## src/rtl/pwm_io_pkg.sv

```systemverilog
// Shared types and constants for the SPI byte framer and its pointer/register-file neighbours.
package pwm_io_pkg;

  typedef enum logic [1:0] {
    WAIT_IDLE = 2'd0,
    IDLE      = 2'd1,
    ADDR      = 2'd2,
    DATA      = 2'd3
  } framer_state_t;

  // CLK must run at least this many times faster than SCLK.
  localparam int SPI_MIN_CLK_RATIO = 8;

  function automatic int max_int(input int a, input int b);
    return (a > b) ? a : b;
  endfunction

endpackage

```

## src/rtl/sync_edge_detect.sv

```systemverilog
// Multi-flop synchronizer for an asynchronous pin with registered rise/fall pulses.
// Pin-to-pulse latency is Stages+1 CLK cycles; the synced level lags the pin by Stages cycles.
module sync_edge_detect #(
  parameter int Stages = 2
) (
  input  logic CLK,
  input  logic _RST,
  input  logic d_i,
  output logic sync_o,
  output logic rise_o,
  output logic fall_o
);

  logic [Stages-1:0] sync_q;
  logic              prev_q;
  logic              rise_q;
  logic              fall_q;

  always_ff @(posedge CLK or negedge _RST) begin
    if (!_RST) begin
      sync_q <= '0;
      prev_q <= 1'b0;
      rise_q <= 1'b0;
      fall_q <= 1'b0;
    end else begin
      sync_q <= {sync_q[Stages-2:0], d_i};
      prev_q <= sync_q[Stages-1];
      rise_q <= sync_q[Stages-1] & ~prev_q;
      fall_q <= ~sync_q[Stages-1] & prev_q;
    end
  end

  assign sync_o = sync_q[Stages-1];
  assign rise_o = rise_q;
  assign fall_o = fall_q;

endmodule

```

## src/rtl/spi_byte_framer.sv

```systemverilog
// SPI mode-0 slave front end: frames each _CS-low transaction as an address byte plus data bytes.
// Optional readback path (MISO/ReadData) is enabled by defining SPI_READBACK_EN.
module spi_byte_framer
  import pwm_io_pkg::*;
#(
  parameter int AddressWidth = 8,
  parameter int DataWidth    = 8,
  parameter int SyncStages   = 2
) (
  input  logic                    CLK,
  input  logic                    _RST,
  input  logic                    SCLK,
  input  logic                    MOSI,
  input  logic                    _CS,
  output logic                    FirstByteReceived,
  output logic [AddressWidth-1:0] FirstAddress,
  output logic [DataWidth-1:0]    WriteData,
  output logic                    WriteStrobe,
  output logic                    AddressStep,
  output logic                    FrameError
`ifdef SPI_READBACK_EN
  ,
  input  logic [DataWidth-1:0]    ReadData,
  output logic                    MISO
`endif
);

  localparam int SW = max_int(AddressWidth, DataWidth);
  localparam int CW = $clog2(SW + 1);
  localparam logic [CW-1:0] ADDR_LAST = CW'(AddressWidth - 1);
  localparam logic [CW-1:0] DATA_LAST = CW'(DataWidth - 1);

  logic sclk_sync, sclk_rise, sclk_fall;
  logic cs_sync, cs_rise, cs_fall;
  logic [SyncStages-1:0] mosi_sync_q;
  logic mosi_s;

  sync_edge_detect #(.Stages(SyncStages)) u_sclk_sync (
    .CLK    (CLK),
    ._RST   (_RST),
    .d_i    (SCLK),
    .sync_o (sclk_sync),
    .rise_o (sclk_rise),
    .fall_o (sclk_fall)
  );

  sync_edge_detect #(.Stages(SyncStages)) u_cs_sync (
    .CLK    (CLK),
    ._RST   (_RST),
    .d_i    (_CS),
    .sync_o (cs_sync),
    .rise_o (cs_rise),
    .fall_o (cs_fall)
  );

  // MOSI is one stage ahead of the SCLK rise pulse, so it is already stable when sampled.
  always_ff @(posedge CLK or negedge _RST) begin
    if (!_RST) begin
      mosi_sync_q <= '0;
    end else begin
      mosi_sync_q <= {mosi_sync_q[SyncStages-2:0], MOSI};
    end
  end

  assign mosi_s = mosi_sync_q[SyncStages-1];

  framer_state_t           state_q, state_d;
  logic [CW-1:0]           bitcnt_q, bitcnt_d;
  logic [SW-2:0]           shift_q, shift_d;
  logic [SW-1:0]           full_shift;
  logic [AddressWidth-1:0] addr_q, addr_d;
  logic [DataWidth-1:0]    wdata_q, wdata_d;
  logic                    fbr_q, fbr_d;
  logic                    strobe_q, strobe_d;
  logic                    step_q, step_d;
  logic                    ferr_q, ferr_d;

  always_comb begin
    state_d    = state_q;
    bitcnt_d   = bitcnt_q;
    shift_d    = shift_q;
    addr_d     = addr_q;
    wdata_d    = wdata_q;
    fbr_d      = fbr_q;
    strobe_d   = 1'b0;
    step_d     = strobe_q;
    ferr_d     = 1'b0;
    full_shift = {shift_q, mosi_s};

    case (state_q)
      WAIT_IDLE: begin
        if (cs_sync) begin
          state_d = IDLE;
        end
      end
      IDLE: begin
        if (cs_fall) begin
          state_d  = ADDR;
          bitcnt_d = '0;
        end
      end
      ADDR, DATA: begin
        // A _CS rise takes priority over any SCLK edge seen in the same cycle.
        if (cs_rise) begin
          state_d  = IDLE;
          fbr_d    = 1'b0;
          bitcnt_d = '0;
          ferr_d   = (bitcnt_q != '0);
        end else if (sclk_rise) begin
          shift_d  = full_shift[SW-2:0];
          bitcnt_d = bitcnt_q + 1'b1;
          if (state_q == ADDR && bitcnt_q == ADDR_LAST) begin
            addr_d   = full_shift[AddressWidth-1:0];
            fbr_d    = 1'b1;
            bitcnt_d = '0;
            state_d  = DATA;
          end else if (state_q == DATA && bitcnt_q == DATA_LAST) begin
            wdata_d  = full_shift[DataWidth-1:0];
            strobe_d = 1'b1;
            bitcnt_d = '0;
          end
        end
      end
      default: begin
        state_d = WAIT_IDLE;
      end
    endcase
  end

  always_ff @(posedge CLK or negedge _RST) begin
    if (!_RST) begin
      state_q  <= WAIT_IDLE;
      bitcnt_q <= '0;
      shift_q  <= '0;
      addr_q   <= '0;
      wdata_q  <= '0;
      fbr_q    <= 1'b0;
      strobe_q <= 1'b0;
      step_q   <= 1'b0;
      ferr_q   <= 1'b0;
    end else begin
      state_q  <= state_d;
      bitcnt_q <= bitcnt_d;
      shift_q  <= shift_d;
      addr_q   <= addr_d;
      wdata_q  <= wdata_d;
      fbr_q    <= fbr_d;
      strobe_q <= strobe_d;
      step_q   <= step_d;
      ferr_q   <= ferr_d;
    end
  end

  assign FirstByteReceived = fbr_q;
  assign FirstAddress      = addr_q;
  assign WriteData         = wdata_q;
  assign WriteStrobe       = strobe_q;
  assign AddressStep       = step_q;
  assign FrameError        = ferr_q;

`ifdef SPI_READBACK_EN
  logic [DataWidth-1:0] tx_q, tx_d;
  logic                 fbr_prev_q;
  logic                 unused_sclk;

  // The SCLK fall right after a byte boundary (bitcnt==0) must not shift, so the
  // freshly loaded MSB is still on MISO for the first rise of the next byte.
  always_comb begin
    tx_d = tx_q;
    if ((fbr_q && !fbr_prev_q) || step_q) begin
      tx_d = ReadData;
    end else if (state_q == DATA && sclk_fall && bitcnt_q != '0) begin
      tx_d = {tx_q[DataWidth-2:0], 1'b0};
    end
  end

  always_ff @(posedge CLK or negedge _RST) begin
    if (!_RST) begin
      tx_q       <= '0;
      fbr_prev_q <= 1'b0;
    end else begin
      tx_q       <= tx_d;
      fbr_prev_q <= fbr_q;
    end
  end

  assign MISO        = (state_q == DATA) ? tx_q[DataWidth-1] : 1'b0;
  assign unused_sclk = sclk_sync;
`else
  logic unused_sclk;
  assign unused_sclk = ^{sclk_sync, sclk_fall};
`endif

endmodule

```

## config.mk

```make
export PLATFORM = asap7
export DESIGN_NAME = spi_byte_framer
export DESIGN_NICKNAME = d
export VERILOG_FILES = /design/src/rtl/pwm_io_pkg.sv /design/src/rtl/sync_edge_detect.sv /design/src/rtl/spi_byte_framer.sv
export SDC_FILE = /design/constraint.sdc
export NUM_CORES = 1
export LEC_CHECK = 0
export ABC_AREA = 0
export BUFFER_PORTS_ARGS = -buffer_cell BUFx4_ASAP7_75t_R
export CAP_MARGIN = 0
export CORE_AREA = 1 1 8.1 8.3
export CORNER = BC
export CTS_BUF_LIST = BUFx16f_ASAP7_75t_R
export CTS_CLUSTER_SIZE = 25
export DETAILED_ROUTE_END_ITERATION = 12
export DIE_AREA = 0 0 9.1 9.3
export GPL_ROUTABILITY_DRIVEN = 0
export PLACE_DENSITY_LB_ADDON = 0.25
export SYNTH_ARGS = -nofsm -noshare
export SYNTH_HDL_FRONTEND = slang
export SYNTH_SLANG_ARGS = --single-unit
```

## constraint.sdc

```tcl
# times in ps, capacitances in fF
create_clock -name CLK -period 200 [get_ports CLK]
set_input_delay 10 -clock CLK [delete_from_list [all_inputs] [get_ports CLK]]
set_output_delay 10 -clock CLK [all_outputs]
set_load 1 [all_outputs]
```

After elaboration in Yosys (flattened, before gate mapping)
Index checks and enable logic that the tools add are counted.

storage, ports and cells
  output and inout port bits = 20
  bits in registers = 44
  word-level logic and storage cells = 70
  bits of input ports = 5

cells by class
  multiplexer cells = 22
  bitwise gates (word level) = 8
  reductions and logical operators = 14
  add/subtract/negate cells = 1
  eq/ne operators = 8

operators by type and width
  operator                                                                  count
  4-bit 2-to-1 mux                                                          5
  1-bit 2-to-1 mux                                                          10
  2-bit 2-to-1 mux                                                          5
  3-bit AND reduction                                                       3
  4-bit case mux with 2 select lines                                        1
  4-bit AND reduction                                                       2
  2-bit case mux with 3 select lines                                        1
  2-bit nonzero test                                                        3
  1-bit NOT                                                                 5
  5-bit AND reduction                                                       1
  4-bit by 1-bit adder with 4-bit output (second input constant)            1
  2-bit == test (second input constant)                                     2
  4-bit by 3-bit == test with 1-bit output (second input constant)          1
  2-bit by 1-bit inequality test with 1-bit output (second input constant)  2
  4-bit nonzero test                                                        1
  1-bit AND                                                                 3
  3-bit by 1-bit inequality test with 1-bit output (second input constant)  1
  3-bit by 2-bit inequality test with 1-bit output (second input constant)  1
  2-bit by 1-bit == test with 1-bit output (second input constant)          1
  1-bit logical AND                                                         2
  2-bit zero test                                                           1
  2-bit OR reduction                                                        1

Depth between registers and ports, before layout
Gate-level depths: netlist (run 1).

  depth in word-level cells = 7
  depth in mapped cells = 6

Cells and area by module
A second synthesis (run 1) with hierarchy kept.

unflattened totals
  cells, all modules = 171
  area, all modules = 27.964 µm²

by module, submodules not included
  module            instances  cells each  area an instance (µm²)
  spi_byte_framer   1          147         23.182
  sync_edge_detect  2          12          2.391

Least setup slack after synthesis (run 1)
Ideal clock, no wire load.

  path type = register to register
  start = reg bitcnt_q[0]
  end = reg addr_q[1], in the netlist FirstAddress[1]
  cell stages (with the launch flop) = 6
  setup time = 15.2 ps
  arrival = 155.7 ps
  period minus slack after synthesis = 170.9 ps
  path slack = 29.1 ps
  cells stage by stage = DFFASRHQNx1 -> OR2x6 -> OR5x1 -> BUFx6f -> OA21x2 -> AOI21x1

on the way
  longest elaborated chain between the ends = 3

ends and longest elaborated chain
  what                                      RTL line                RTL
  start: declaration                        spi_byte_framer.sv:68   logic [CW-1:0] bitcnt_q, bitcnt_d;
  start signal: assignment                  spi_byte_framer.sv:143  bitcnt_q <= bitcnt_d;
  4-bit by 3-bit == test with 1-bit output  spi_byte_framer.sv:112  if (state_q == ADDR && bitcnt_q == ADDR_LAST) begin
  1-bit logical AND                         spi_byte_framer.sv:112
  4-bit AND reduction (no line)             n/a
  end signal: assignment                    spi_byte_framer.sv:145  addr_q <= addr_d;
  end: declaration                          spi_byte_framer.sv:71   logic [AddressWidth-1:0] addr_q, addr_d;

No other way between the ends.
A chain may end at the register's enable or synchronous reset.

Worst setup path after layout (run 1)
  start = reg bitcnt_q[1]
  end = reg addr_q[0], in the netlist FirstAddress[0]

Same word-level chain as after synthesis.

==> results.md, run 1 <==
- Yosys attributes the largest share of cell area to DFFASRHQNx1, AOI21x1, OA21x2, INVx1, AND2x2.
- IR analysis of the VDD net gives a maximum drop of 0.00792 V.
- The maximum count of clock buffers along a single path is 2.
- The cell chosen for the clock root is BUFx16f.
- The endpoint class of the critical path is a flop.
- The DRC violation count after routing is 0.
- For this design the static power due to leakage is 17.0 nW.
- The height of the die is 9.30 um.
- The maximum number of pins on one net before global-route repair is 45.
- The synthesized design spends more area on one cell type than any other, namely DFFASRHQNx1.
- Summing every instance area after synthesis gives 27.4 um^2.
- Clock-pin slew was measured on the worst setup and hold paths at 9 ps.
- The startpoint identified for the worst register-to-register timing path is bitcnt_q[1].
- The first detailed-routing pass ran for 3 iterations.
- The synthesized instance count is 165.
- The number of antenna-violating nets in the routed design is 0.
- The number of clock sinks is 44.
- The leftover overflow at the end of global routing is 0.
- Summed over all failing endpoints, the final setup total negative slack is 0 ps.
- The cell row count is 26.
- Dividing the detail-routed wire length by the instance count gives 1.41 um.
- Clock skew on the completed layout was measured at 2.37 ps.
- The number of pins exceeding their max-slew limit in the final report is 0.
- The setup slack after layout is 22.7 ps.
- The register-to-register setup slack is 23 ps.
- The total number of yosys warnings is 1.
- The width of the chip is 9.10 um.
- TritonCTS built the clock tree.
- Of the post-synthesis cell area, the dominant cell type holds 0.609.
- In this run the count of I/O pins placed on the die edge is 25.
- The sequential cells in the finished layout cover a total of 16.7 um^2.
- In the final layout, the multi-input gates occupy 8.51 um^2.
- The flow ran to the end, and the final reports show no timing, DRC or antenna violations.
- The average cell area after synthesis is 0.166 um^2.
- The sequential element share of the synthesized area is 0.609.
- For the pin with the worst max-slew slack, the measured transition is 84.2 ps.
- The area of the die is 84.6 um^2.
- The number of post-CTS setup repair buffers is 0.
- The largest single stage delay on the critical path is 49 ps.
- In this run the worst hold path is classified as in -> async.
- The starting utilization of the core area is 0.551.
- Summed over all nets, the half-perimeter wirelength after detailed placement is 296 um.
- The number of antenna diodes in the final layout is 0.
- The relative max-transition margin is 0.737.
- The worst slack after detailed placement is 25.4 ps.
- The detailed router placed 1,633 vias in this run.
- The signal arrival time at the worst endpoint is 194 ps.
- The most critical setup path has its startpoint at bitcnt_q[1].
- The core region is 49.7 um^2.
- Power spread over the standard cell area amounts to 24,600 nW/um^2.
- The count of endpoints failing hold in the final timing report came to 0.
- Setup violations remaining at the end of the flow were counted as 0.
- Subtracting the final worst setup slack from the clock period gives 177 ps.
- The maximum fanout along the worst path is 10.
- The maximum clock rate is 5640 MHz.
- Post-CTS repair changed the size of 0 cells.
- The via count of the first global-routing pass came to 1,553.
- In the final layout, the share of cells above drive strength 1 is 0.329.
- The register bit count reported by yosys is 44.
- The total global-route track usage is 0.0684.
- After the first detailed-routing iteration, the DRC count stood at 42.
- The routed wire length is 419 um.
- The critical path is of the reg -> reg type.
- The number of clock buffers added by TritonCTS is 5.
- For this block, wires on M2 add up to 158 um.
- Detailed routing placed a total of 39 um of wire on M4.
- The number of nets at the end of the flow is 251.
- The H-tree generated during clock tree synthesis spans 2 levels.
- Dividing the final minimum period by the clock period gives 0.886.
- Relative to the synthesized area, the layout overhead comes to 29.0%.
- After detailed routing, the M3 layer carries 207 um of wire.
- The total of max-cap violations is 0.
- Buffers placed on the I/O ports in this run total 24.
- Setup repair after global routing left no endpoint under its margin.
- The clock network latency to the later pin of the worst-skew pair is 32 ps.
- Fill cells in the final layout number 243.
- The data required time at the worst endpoint is 217 ps.
- The netlist uses 23 different library cells.
- The signal on the critical path passes through OR2x6 -> OR5x1 -> BUFx3 -> OA21x2 -> AOI21x1.
- Among all stages on the critical path, the largest delay is contributed by DFFASRHQNx1.
- The wire length of the first global-routing pass is 730 um.
- The overall power after layout is 868 uW.
- The worst setup path is launched from a flop.
- The via density per instance is 5.48.
[synth_stat cells]
library cell,n
AND3x1,4
BUFx3,2
AOI21x1,23
OR3x1,2
AO22x1,2
AOI211x1,1
BUFx6f,3
AND4x2,1
OR2x2,2
OR2x6,1
AO21x1,4
OA21x2,20
NOR2x1,2
NOR2x2,2
AOI22x1,1
OR4x1,1
INVx1,35
AND2x2,11
OR5x1,1
OR3x4,1
DFFASRHQNx1,44
TIEHIx1,1
NAND2x1,1
[stage by stage]
stage                     area, um^2  utilization  hold WS, ps  std cells
after floorplan                 29.3            -        -6.90        208
after detailed placement        33.1        0.666         16.3        284
after CTS                       35.3        0.711         5.68        298
after global placement          33.1        0.666         16.3        284
final                           35.3        0.711         1.20        298
after global routing            35.3        0.711         2.35        298
[power by group]
part	internal [mW]	switching, mW
logic	0.0724	0.0734
registers	0.298	0.0626
clock network	0.232	0.129
[final timing paths]
check,to,depth (start not counted)
max,FirstAddress[0],5
min,WriteData[7],2
max reg2reg,FirstAddress[0],5
min reg2reg,u_cs_sync.sync_q[1],1
max in group asynchronous,mosi_sync_q[1],2
min in group CLK,mosi_sync_q[0],3
[kinds of logic after synthesis]
kind of cell / count (synthesis) / synth area share
AOI/OAI and AO/OA: 51 / 0.207
buffers and inverters: 40 / 0.0783
DFF: 44 / 0.609
other: 1 / 0.00160
and+or+nand+nor: 29 / 0.104
[state kept, by name, indices dropped and copies added (netlist names)]
| name | flops |
|---|---|
| FirstAddress | 8 |
| FrameError | 1 |
| state_q | 2 |
| bitcnt_q | 4 |
| mosi_sync_q | 2 |
| u_cs_sync.rise_o | 1 |
| u_sclk_sync.rise_o | 1 |
| shift_q | 7 |
| WriteStrobe | 1 |
| u_sclk_sync.sync_q | 2 |
| u_cs_sync.prev_q | 1 |
| u_cs_sync.sync_q | 2 |
| u_cs_sync.fall_o | 1 |
| AddressStep | 1 |
| WriteData | 8 |
| u_sclk_sync.prev_q | 1 |
| FirstByteReceived | 1 |
[worst max-delay path: cells and delay by family (launching register included)]
| family | cells | cell delay (ps) |
|---|---|---|
| buffers and inverters | 1 | 22 |
| DFF | 1 | 49 |
| and+or+nand+nor | 2 | 59 |
| AOI/OAI and AO/OA | 2 | 30 |
[placed cells by master (no fill, tap or decap), types with 2 or more instances in the layout]
| cell type | n |
|---|---|
| OR2x2 | 2 |
| OR3x1 | 2 |
| BUFx16f | 5 |
| AND2x2 | 11 |
| AO22x1 | 2 |
| AND3x1 | 4 |
| AO21x1 | 4 |
| BUFx3 | 5 |
| DFFASRHQNx1 | 44 |
| NOR2x2 | 2 |
| BUFx2 | 7 |
| BUFx4 | 24 |
| AOI21x1 | 23 |
| OA21x2 | 20 |
| INVx1 | 35 |
| TIEHIx1 | 44 |
| NOR2x1 | 2 |
[timing repair]
action                                  4_1_cts  5_1_grt
endpoints found under the setup margin        0        0
hold buffers                                  7        0
endpoints found under the hold margin        47        0
[per-layer routing]
metal,track usage,vias up,part of all wire
M3,0.128,73,0.49
M5,0.0250,0,0.033
M2,0.159,904,0.38
M1,-,639,-
M4,0.0272,17,0.093
M6,0,0,0
M7,0,-,0
[layout make-up]
class,instances,share of cell area
tie cells,44,0.0545
flip-flops and latches,44,0.472
well taps,52,0.0429
repair buffers,36,0.0962
multi-input cells,80,0.241
clock inverters,2,0.00413
clock buffers,5,0.0454
inverters,35,0.0434
(Power assumes the default switching activity.)
==> run 2: changes to the inputs <==
--- a/config.mk
+++ b/config.mk
@@ -5,15 +5,14 @@
 export SDC_FILE = /design/constraint.sdc
 export NUM_CORES = 1
 export LEC_CHECK = 0
-export ABC_AREA = 0
+export ABC_AREA = 1
 export BUFFER_PORTS_ARGS = -buffer_cell BUFx4_ASAP7_75t_R
 export CAP_MARGIN = 0
-export CORE_AREA = 1 1 8.1 8.3
+export CORE_AREA = 1 1 8.6 8.8
 export CORNER = BC
-export CTS_BUF_LIST = BUFx16f_ASAP7_75t_R
 export CTS_CLUSTER_SIZE = 25
 export DETAILED_ROUTE_END_ITERATION = 12
-export DIE_AREA = 0 0 9.1 9.3
+export DIE_AREA = 0 0 9.6 9.8
 export GPL_ROUTABILITY_DRIVEN = 0
 export PLACE_DENSITY_LB_ADDON = 0.25
 export SYNTH_ARGS = -nofsm -noshare
==> run 2 against run 1 <==
- design area increased by 6.2%
- combinational power increased by 100%
- fmax decreased by 1.7%
- largest power group unchanged
- global-route usage decreased by 0.64 points
- sequential power decreased by 15%
- clock skew increased by 1.5 ps
==> results.md, run 2 <==
- The routed wire length is 442 um (+5.5%).
- The family with the most delay on the worst path is simple AND/OR/NAND/NOR gates.
- The width of the chip is 9.60 um (+5.5%).
- The reg-to-reg critical path startpoint is state_q[1].
- The number of pins exceeding their max-slew limit in the final report came to 0 (unchanged).
- The kind of critical path is reg -> reg.
- The number of nets at the end of the flow is 291 (+16%).
- The sum of negative setup slack was 0 ps (unchanged).
- The dominant synthesized flop cell is DFFASRHQNx1.
- The leftover overflow at the end of global routing is 0 (unchanged).
- The total global-route track usage is 0.0620 (-0.00640).
- The estimated wirelength of the detail-placed design came to 323 um (+9.3%).
- The top cell type's share of synthesized area is 0.550 (-0.0589).
- The register bit count reported by yosys came to 44 (unchanged).
- The worst hold margin is 7.55 ps (+6.35 ps).
- The diode insertion count for antenna repair is 0 (unchanged).
- The signal arrival time at the worst endpoint is 208 ps (+14 ps).
- The average cell area after synthesis is 0.151 um^2 (-9.1%).
- The via count of the first global-routing pass is 1,673 (+7.7%).
- The start point of the worst hold path is _CS.
- The data required time at the worst endpoint is 228 ps (+11 ps).
- The type of element launching the critical path is a flop.
- The number of detailed-route iterations in the first pass is 2 (-1).
- The cell row count is 28 (+7.7%).
- The total CTS buffers is 5 (unchanged).
- The endpoint class of the critical path is a flop.
- The height of the die came to 9.80 um (+5.4%).
- The cell area after technology mapping is 30.3 um^2 (+11%).
- Tracing the worst setup path back leads to its startpoint at state_q[1].
- The worst slack after detailed placement is 25.2 ps (-0.263 ps).
- The setup slack after layout is 19.7 ps (-3.05 ps).
- The clock skew after layout is 3.91 ps (+1.54 ps).
- The timing endpoint of the critical path is bitcnt_q[3].
- The critical path's largest stage delay is 43 ps (-6 ps).
- The critical path depth in cells is 7 (+2).
- The number of buffer cells added on primary ports is 24 (unchanged).
- The critical path goes through BUFx3 -> INVx8 -> NAND3x1 -> NAND2x1 -> NOR2x1 -> INVx1 -> OA21x2.
- The number of clock sinks is 44 (unchanged).
- The clock network latency to the later pin of the worst-skew pair was 40 ps (+7 ps).
- Compared with the post-synthesis result, the final layout area differs by 23.8%.
- The DRC violation count after routing is 0 (unchanged).
- The sum of buffers and inverters on the critical path is 3 (+2).
- The register-to-register setup slack is 20 ps (-3 ps).
- The via density per instance is 5.30 (-3.2%).
- The path depth of the worst reg2reg path is 7 (+2).
- The clock transition at the registers of the reported paths came to 28 ps (+19 ps).
- The maximum level of the CTS H-tree was 2 (unchanged).
- The sequential element share of the synthesized area is 0.550 (-0.0589).
- The wire length of the first global-routing pass is 758 um (+3.8%).
- The total of max-cap violations was 0 (unchanged).
- The number of gates resized after cts is 0 (unchanged).
- The leakage component of the power was 17.3 nW (+2.2%).
- The destination of the worst register-to-register timing path is bitcnt_q[3].
- The placeable core region came to 57.2 um^2 (+15%).
- The number of unique standard cell types used by synthesis was 22 (-4.3%).
- The number of antenna-violating nets in the routed design is 0 (unchanged).
- The starting utilization of the core area is 0.530 (-0.0210).
- The count of endpoints failing hold in the final timing report is 0 (unchanged).
- The total number of yosys warnings is 1 (unchanged).
- The number of top-level pins is 25 (unchanged).
- The worst voltage drop across the vdd grid was 0.00552 V (-30%).
- The total of endpoints with negative setup slack in the final report is 0 (unchanged).
- The async set-reset flop share out of synthesis came to 1.00 (unchanged).
- The final period demand of the worst path is 180 ps (+3.05 ps).
- Setup repair after global routing left no endpoint under its margin.
- The cell chosen for the clock root is BUFx2.
- Among all stages on the critical path, the largest delay is contributed by DFFASRHQNx1.
- Yosys instantiated no cell more often than DFFASRHQNx1.
- The TritonCTS clock tree is done.
- The synthesized instance count is 201 (+22%).
- The maximum clock rate came to 5550 MHz (-1.7%).
- The number of post-CTS setup repair buffers is 0 (unchanged).
- The final routed wire length divided by cell count is 1.29 um (-8.1%).
- The pin slew with the least headroom to its limit came to 136 ps (+51.3 ps).
- The maximum fanout along the worst path is 10 (unchanged).
- The violation count after the first detailed-routing iteration came to 21 (-50%).
- The area of the die came to 94.1 um^2 (+11%).
- The total via count after detailed routing came to 1,814 (+11%).
- The share of the core filled with cells is 0.656 (-0.0547).
- The relative max-transition margin came to 0.577 (-0.160).
- The period utilization is 0.902 (+0.0152).
- The maximum number of pins on one net before global-route repair is 45 (unchanged).
- The power per unit of standard cell area is 20,800 nW/um^2 (-15%).
- The maximum count of clock buffers along a single path is 2 (unchanged).
- The path category of the worst min-delay check is in -> reg.
- By area the synthesized netlist is led by DFFASRHQNx1, NAND2x1, INVx1, OAI21x1, AO21x1.
- The top cell types in the final layout, fill and taps aside, are DFFASRHQNx1, TIEHIx1, INVx1.
- Of all cell types, the one taking the most synthesized area is DFFASRHQNx1.
- The run finished with clean final reports.
- The share of final-layout standard cells stronger than drive strength 1 is 0.231 (-0.0985).
- Counting instances in the post-synthesis netlist gives the leading cell types as DFFASRHQNx1, INVx1, NAND2x1.
- The number of fill cells came to 304 (+25%).
-- run 2: changes by cell type after synthesis, moves of 3 or more --
cell and delta:
AOI21x1 -22, NAND2x1 +22, OA21x2 -18, AO21x1 +14, OAI21x1 +14, NOR2x1 +12
OR4x1 +9, AND2x2 -6, INVx1 +5, NAND3x1 +5, INVx2 +4, AND3x1 +3
BUFx2 +3, BUFx6f -3
-- run 2: cells by family after synthesis --
family                 after synthesis  synth area share
other                                1           0.00144
XOR/XNOR                             2            0.0106
flip-flops                          44             0.550
buffers and inverters               51            0.0986
AND/OR/NAND/NOR                     68             0.223
AO/OA/AOI/OAI                       35             0.116
-- run 2: what timing repair did --
action	CTS	global route
hold buffers	11	0
setup endpoints to repair	0	0
hold endpoints to repair	47	0
-- run 2: final cells by class --
class	count	area, um^2	share of cell area
Inverter	46	2.25	0.0599
Clock buffer	6	0.598	0.0159
Multi-Input combinational cell	105	10.6	0.283
Tie cell	44	1.92	0.0513
Timing Repair Buffer	40	3.75	0.0999
Tap cell	56	1.63	0.0435
Clock inverter	1	0.0875	0.00233
Sequential cell	44	16.7	0.445
-- run 2: how the worst min path moves through the flow --
stage          cells past startpoint  slack, ps               endpoint
2_1_floorplan                      0         -7            AddressStep
3_3_place_gp                       1         16    u_cs_sync.sync_q[0]
3_5_place_dp                       1         16  u_sclk_sync.sync_q[0]
4_1_cts                            4          6    u_cs_sync.sync_q[0]
5_1_grt                            4          4    u_cs_sync.sync_q[0]
6_report                           4          8    u_cs_sync.sync_q[0]
-- run 2: worst register-to-register path: cells and delay by family (launching register included) --
family / cells / stage delay, ps
and+or+nand+nor: 3 / 53
buffers and inverters: 3 / 53
DFF: 1 / 43
AOI/OAI and AO/OA: 1 / 21
-- run 2: through the flow --
step / cell area [um^2] / std cells / power (mW)
floorplan: 32.2 / 244 / 0.584
global placement: 36.0 / 324 / 0.604
detailed placement: 36.0 / 324 / 0.605
CTS: 37.5 / 342 / 0.784
global route: 37.5 / 342 / 0.809
finish: 37.5 / 342 / 0.781
-- run 2: metal layers --
layer  GRT usage  vias up  routed length [um]
M2         0.152      981                 184
M4        0.0277       12                  38
M6             0        0                   0
M1             -      743                   -
M5        0.0178        0                  10
M3         0.110       78                 209
M7             0        -                   0
-- run 2: where the power goes --
group / switching (mW) / leakage, nW / internal, mW
sequential: 0.0319 / 4.65 / 0.275
combinational: 0.192 / 12.2 / 0.104
clock: 0.106 / 0.511 / 0.0714
==> run 3: changes to the inputs <==
--- a/config.mk
+++ b/config.mk
@@ -14,7 +14,9 @@
 export DETAILED_ROUTE_END_ITERATION = 12
 export DIE_AREA = 0 0 9.6 9.8
 export GPL_ROUTABILITY_DRIVEN = 0
-export PLACE_DENSITY_LB_ADDON = 0.25
+export PLACE_DENSITY = 0.72
+export REMOVE_ABC_BUFFERS = 1
+export SETUP_SLACK_MARGIN = 40.0
 export SYNTH_ARGS = -nofsm -noshare
 export SYNTH_HDL_FRONTEND = slang
 export SYNTH_SLANG_ARGS = --single-unit
==> run 3 against run 2 <==
- fmax increased by 8.4%
- clock-buffer cell count unchanged
- cell count increased by 8.5%
- sequential power decreased by 2%
- clock skew increased by 0.91 ps
- largest cell class unchanged
- routed wire length increased by 17%
- global-route usage increased by 0.99 points
- clock power about the same
- core utilization increased by 7.0 points
- die area unchanged
- combinational power increased by 59%
- critical endpoint is now FirstAddress[6]
==> results.md, run 3 (same netlist as run 2, synthesis figures left out) <==
- The flow ran to the end, and the final reports show no timing, DRC or antenna violations.
- STA classifies the critical path endpoint as a flop.
- The maximum clock rate came to 6010 MHz (+8.4%).
- The number of antenna-violating nets in the routed design is 0 (unchanged).
- The leakage component of the power is 21.8 nW (+26%).
- In the layout the commonest cells are DFFASRHQNx1, TIEHIx1, INVx1.
- The cell sitting at the root of the clock tree is a BUFx2.
- The data required time at the worst endpoint is 228 ps (about the same).
- The height of the die is 9.80 um (unchanged).
- The maximum level of the CTS H-tree came to 2 (unchanged).
- The total CTS buffers is 5 (unchanged).
- The width of the chip is 9.60 um (unchanged).
- The sequential group share of total power came to 0.317 (-0.076).
- The kind of critical path is reg -> reg.
- The clock group share of total power was 0.186 (-0.041).
- The clock skew after layout is 4.81 ps (+0.907 ps).
- The violation count after the first detailed-routing iteration is 57 (+170%).
- The number of fill cells was 293 (-3.6%).
- Setup repair after global routing could not meet its margin everywhere.
- The starting utilization of the core area is 0.530 (unchanged).
- The path category of the worst min-delay check is in -> reg.
- The maximum fanout along the worst path is 5 (-5).
- TritonCTS built the clock tree.
- The final routed wire length divided by cell count came to 1.40 um (+8.2%).
- The most critical setup path has its startpoint at state_q[1].
- The via count of the first global-routing pass was 1,823 (+9.0%).
- The number of standard cells in the final layout excluding fillers is 371 (+8.5%).
- The finished layout cell area is 41.5 um^2 (+11%).
- The number of buffer cells added on primary ports is 24 (unchanged).
- The relative max-transition margin is 0.540 (-0.0367).
- The total of max-cap violations was 0 (unchanged).
- The post-detailed-placement cell area is 36.3 um^2 (+0.89%).
- The switching share of power is 0.422 (-0.00113).
- The share of final-layout standard cells stronger than drive strength 1 is 0.352 (+0.122).
- The endpoint identified for the worst register-to-register timing path is FirstAddress[6].
- The total via count after detailed routing was 2,052 (+13%).
- The share of power burned in combinational logic is 0.497 (+0.117).
- The cell internal power dissipation is 549 uW (+22%).
- The period utilization is 0.832 (-0.0700).
- The via density per instance was 5.53 (+4.3%).
- The net switching power figure is 401 uW (+21%).
- The signal arrival time at the worst endpoint came to 195 ps (-14 ps).
- The leftover overflow at the end of global routing is 0 (unchanged).
- The placeable core region is 57.2 um^2 (unchanged).
- The clock transition at the registers of the reported paths came to 32 ps (+4 ps).
- The diode insertion count for antenna repair was 0 (unchanged).
- The estimated wirelength of the detail-placed design was 348 um (+7.8%).
- The wire length of the first global-routing pass was 861 um (+14%).
- The area of the multi-input gates was 11.6 um^2 (+9.1%).
- The register-to-register setup slack is 34 ps (+14 ps).
- The sum of negative setup slack came to 0 ps (unchanged).
- The setup slack after layout came to 33.7 ps (+14.0 ps).
- The overall power after layout is 950 uW (+22%).
- The clock network latency to the later pin of the worst-skew pair came to 41 ps (about the same).
- The DRC violation count after routing is 0 (unchanged).
- The worst slack after detailed placement is 17.2 ps (-7.96 ps).
- The timing endpoint of the critical path is FirstAddress[6].
- The number of placed instances with taps included came to 327 (+0.93%).
- The pin slew with the least headroom to its limit is 147 ps (+11.8 ps).
- The type of element launching the critical path is a flop.
- The number of pins exceeding their max-slew limit in the final report came to 0 (unchanged).
- The worst register-to-register path begins at state_q[1].
- The routed wire length came to 519 um (+17%).
- The number of nets at the end of the flow is 319 (+9.6%).
- The total of endpoints with negative setup slack in the final report was 0 (unchanged).
- The worst hold margin is 6.84 ps (-0.710 ps).
- The total global-route track usage is 0.0719 (+0.00993).
- The share of the core filled with cells was 0.726 (+0.0696).
- The final period demand of the worst path is 166 ps (-14.0 ps).
- The number of clock sinks is 44 (unchanged).
- The path depth of the worst reg2reg path was 7 (unchanged).
- The area of the die was 94.1 um^2 (unchanged).
- The count of endpoints failing hold in the final timing report is 0 (unchanged).
- The worst voltage drop across the vdd grid is 0.00504 V (-8.7%).
- The power per unit of standard cell area was 22,900 nW/um^2 (+10%).
- The number of detailed-route iterations in the first pass is 4 (+2).
- The post-synthesis to final-layout area growth is 36.9%.
- The number of top-level pins is 25 (unchanged).
- The cell row count is 28 (unchanged).
- The maximum number of pins on one net before global-route repair is 45 (unchanged).
- The maximum count of clock buffers along a single path is 2 (unchanged).
- The combined flip-flop and latch cell area is 16.7 um^2 (unchanged).
run 3: changes by cell type in the layout (fill, tap and decap cells not counted), sizes merged:
cell  change
INV       +1
BUF      +28
run 3: layout make-up:
class,instances,share of cell area
clock buffer,6,0.0130
multi-input combinational,105,0.279
tap,56,0.0394
inverter,46,0.0559
clock inverter,2,0.00422
sequential,44,0.402
tie,44,0.0464
timing repair buffer,68,0.161
run 3: critical path, stage by stage (launching register included):
cell,delay (ps)
DFFASRHQNx1,44
BUFx3,20
BUFx6f,17
NOR2x2,11
INVx3,10
BUFx6f,15
OR4x1,24
NAND2x1,10
run 3: metal layers:
layer	track usage	share of wire	wire, um	vias up
M7	0	0	0	-
M6	0	0	0	0
M5	0.0196	0.023	12	0
M4	0.0237	0.096	50	19
M3	0.134	0.50	259	116
M2	0.177	0.38	196	1119
M1	-	-	-	798
run 3: power by group through the flow:
stage               Clock [mW]  Sequential (mW)  Combinational [mW]
CTS                      0.179            0.301               0.400
detailed placement           0            0.319               0.297
global placement             0            0.318               0.294
global route             0.188            0.303               0.489
floorplan                    0            0.326               0.234
finish                   0.177            0.301               0.472
run 3: how the worst min path moves through the flow:
stage | startpoint | end | cells past startpoint
after floorplan | _RST | AddressStep | 0
after global placement | _CS | u_cs_sync.sync_q[0] | 1
after detailed placement | MOSI | mosi_sync_q[0] | 1
after CTS | _CS | u_cs_sync.sync_q[0] | 4
after global routing | SCLK | u_sclk_sync.sync_q[0] | 4
final | MOSI | mosi_sync_q[0] | 4
run 3: timing repair:
| item | 4_1_cts | 5_1_grt |
|---|---|---|
| gates cloned | 2 | 0 |
| pin swaps | 6 | 11 |
| setup buffers | 16 | 7 |
| gates resized for setup | 18 | 11 |
| setup endpoints to repair | 27 | 23 |
| hold endpoints to repair | 47 | 0 |
| hold buffers | 11 | 0 |
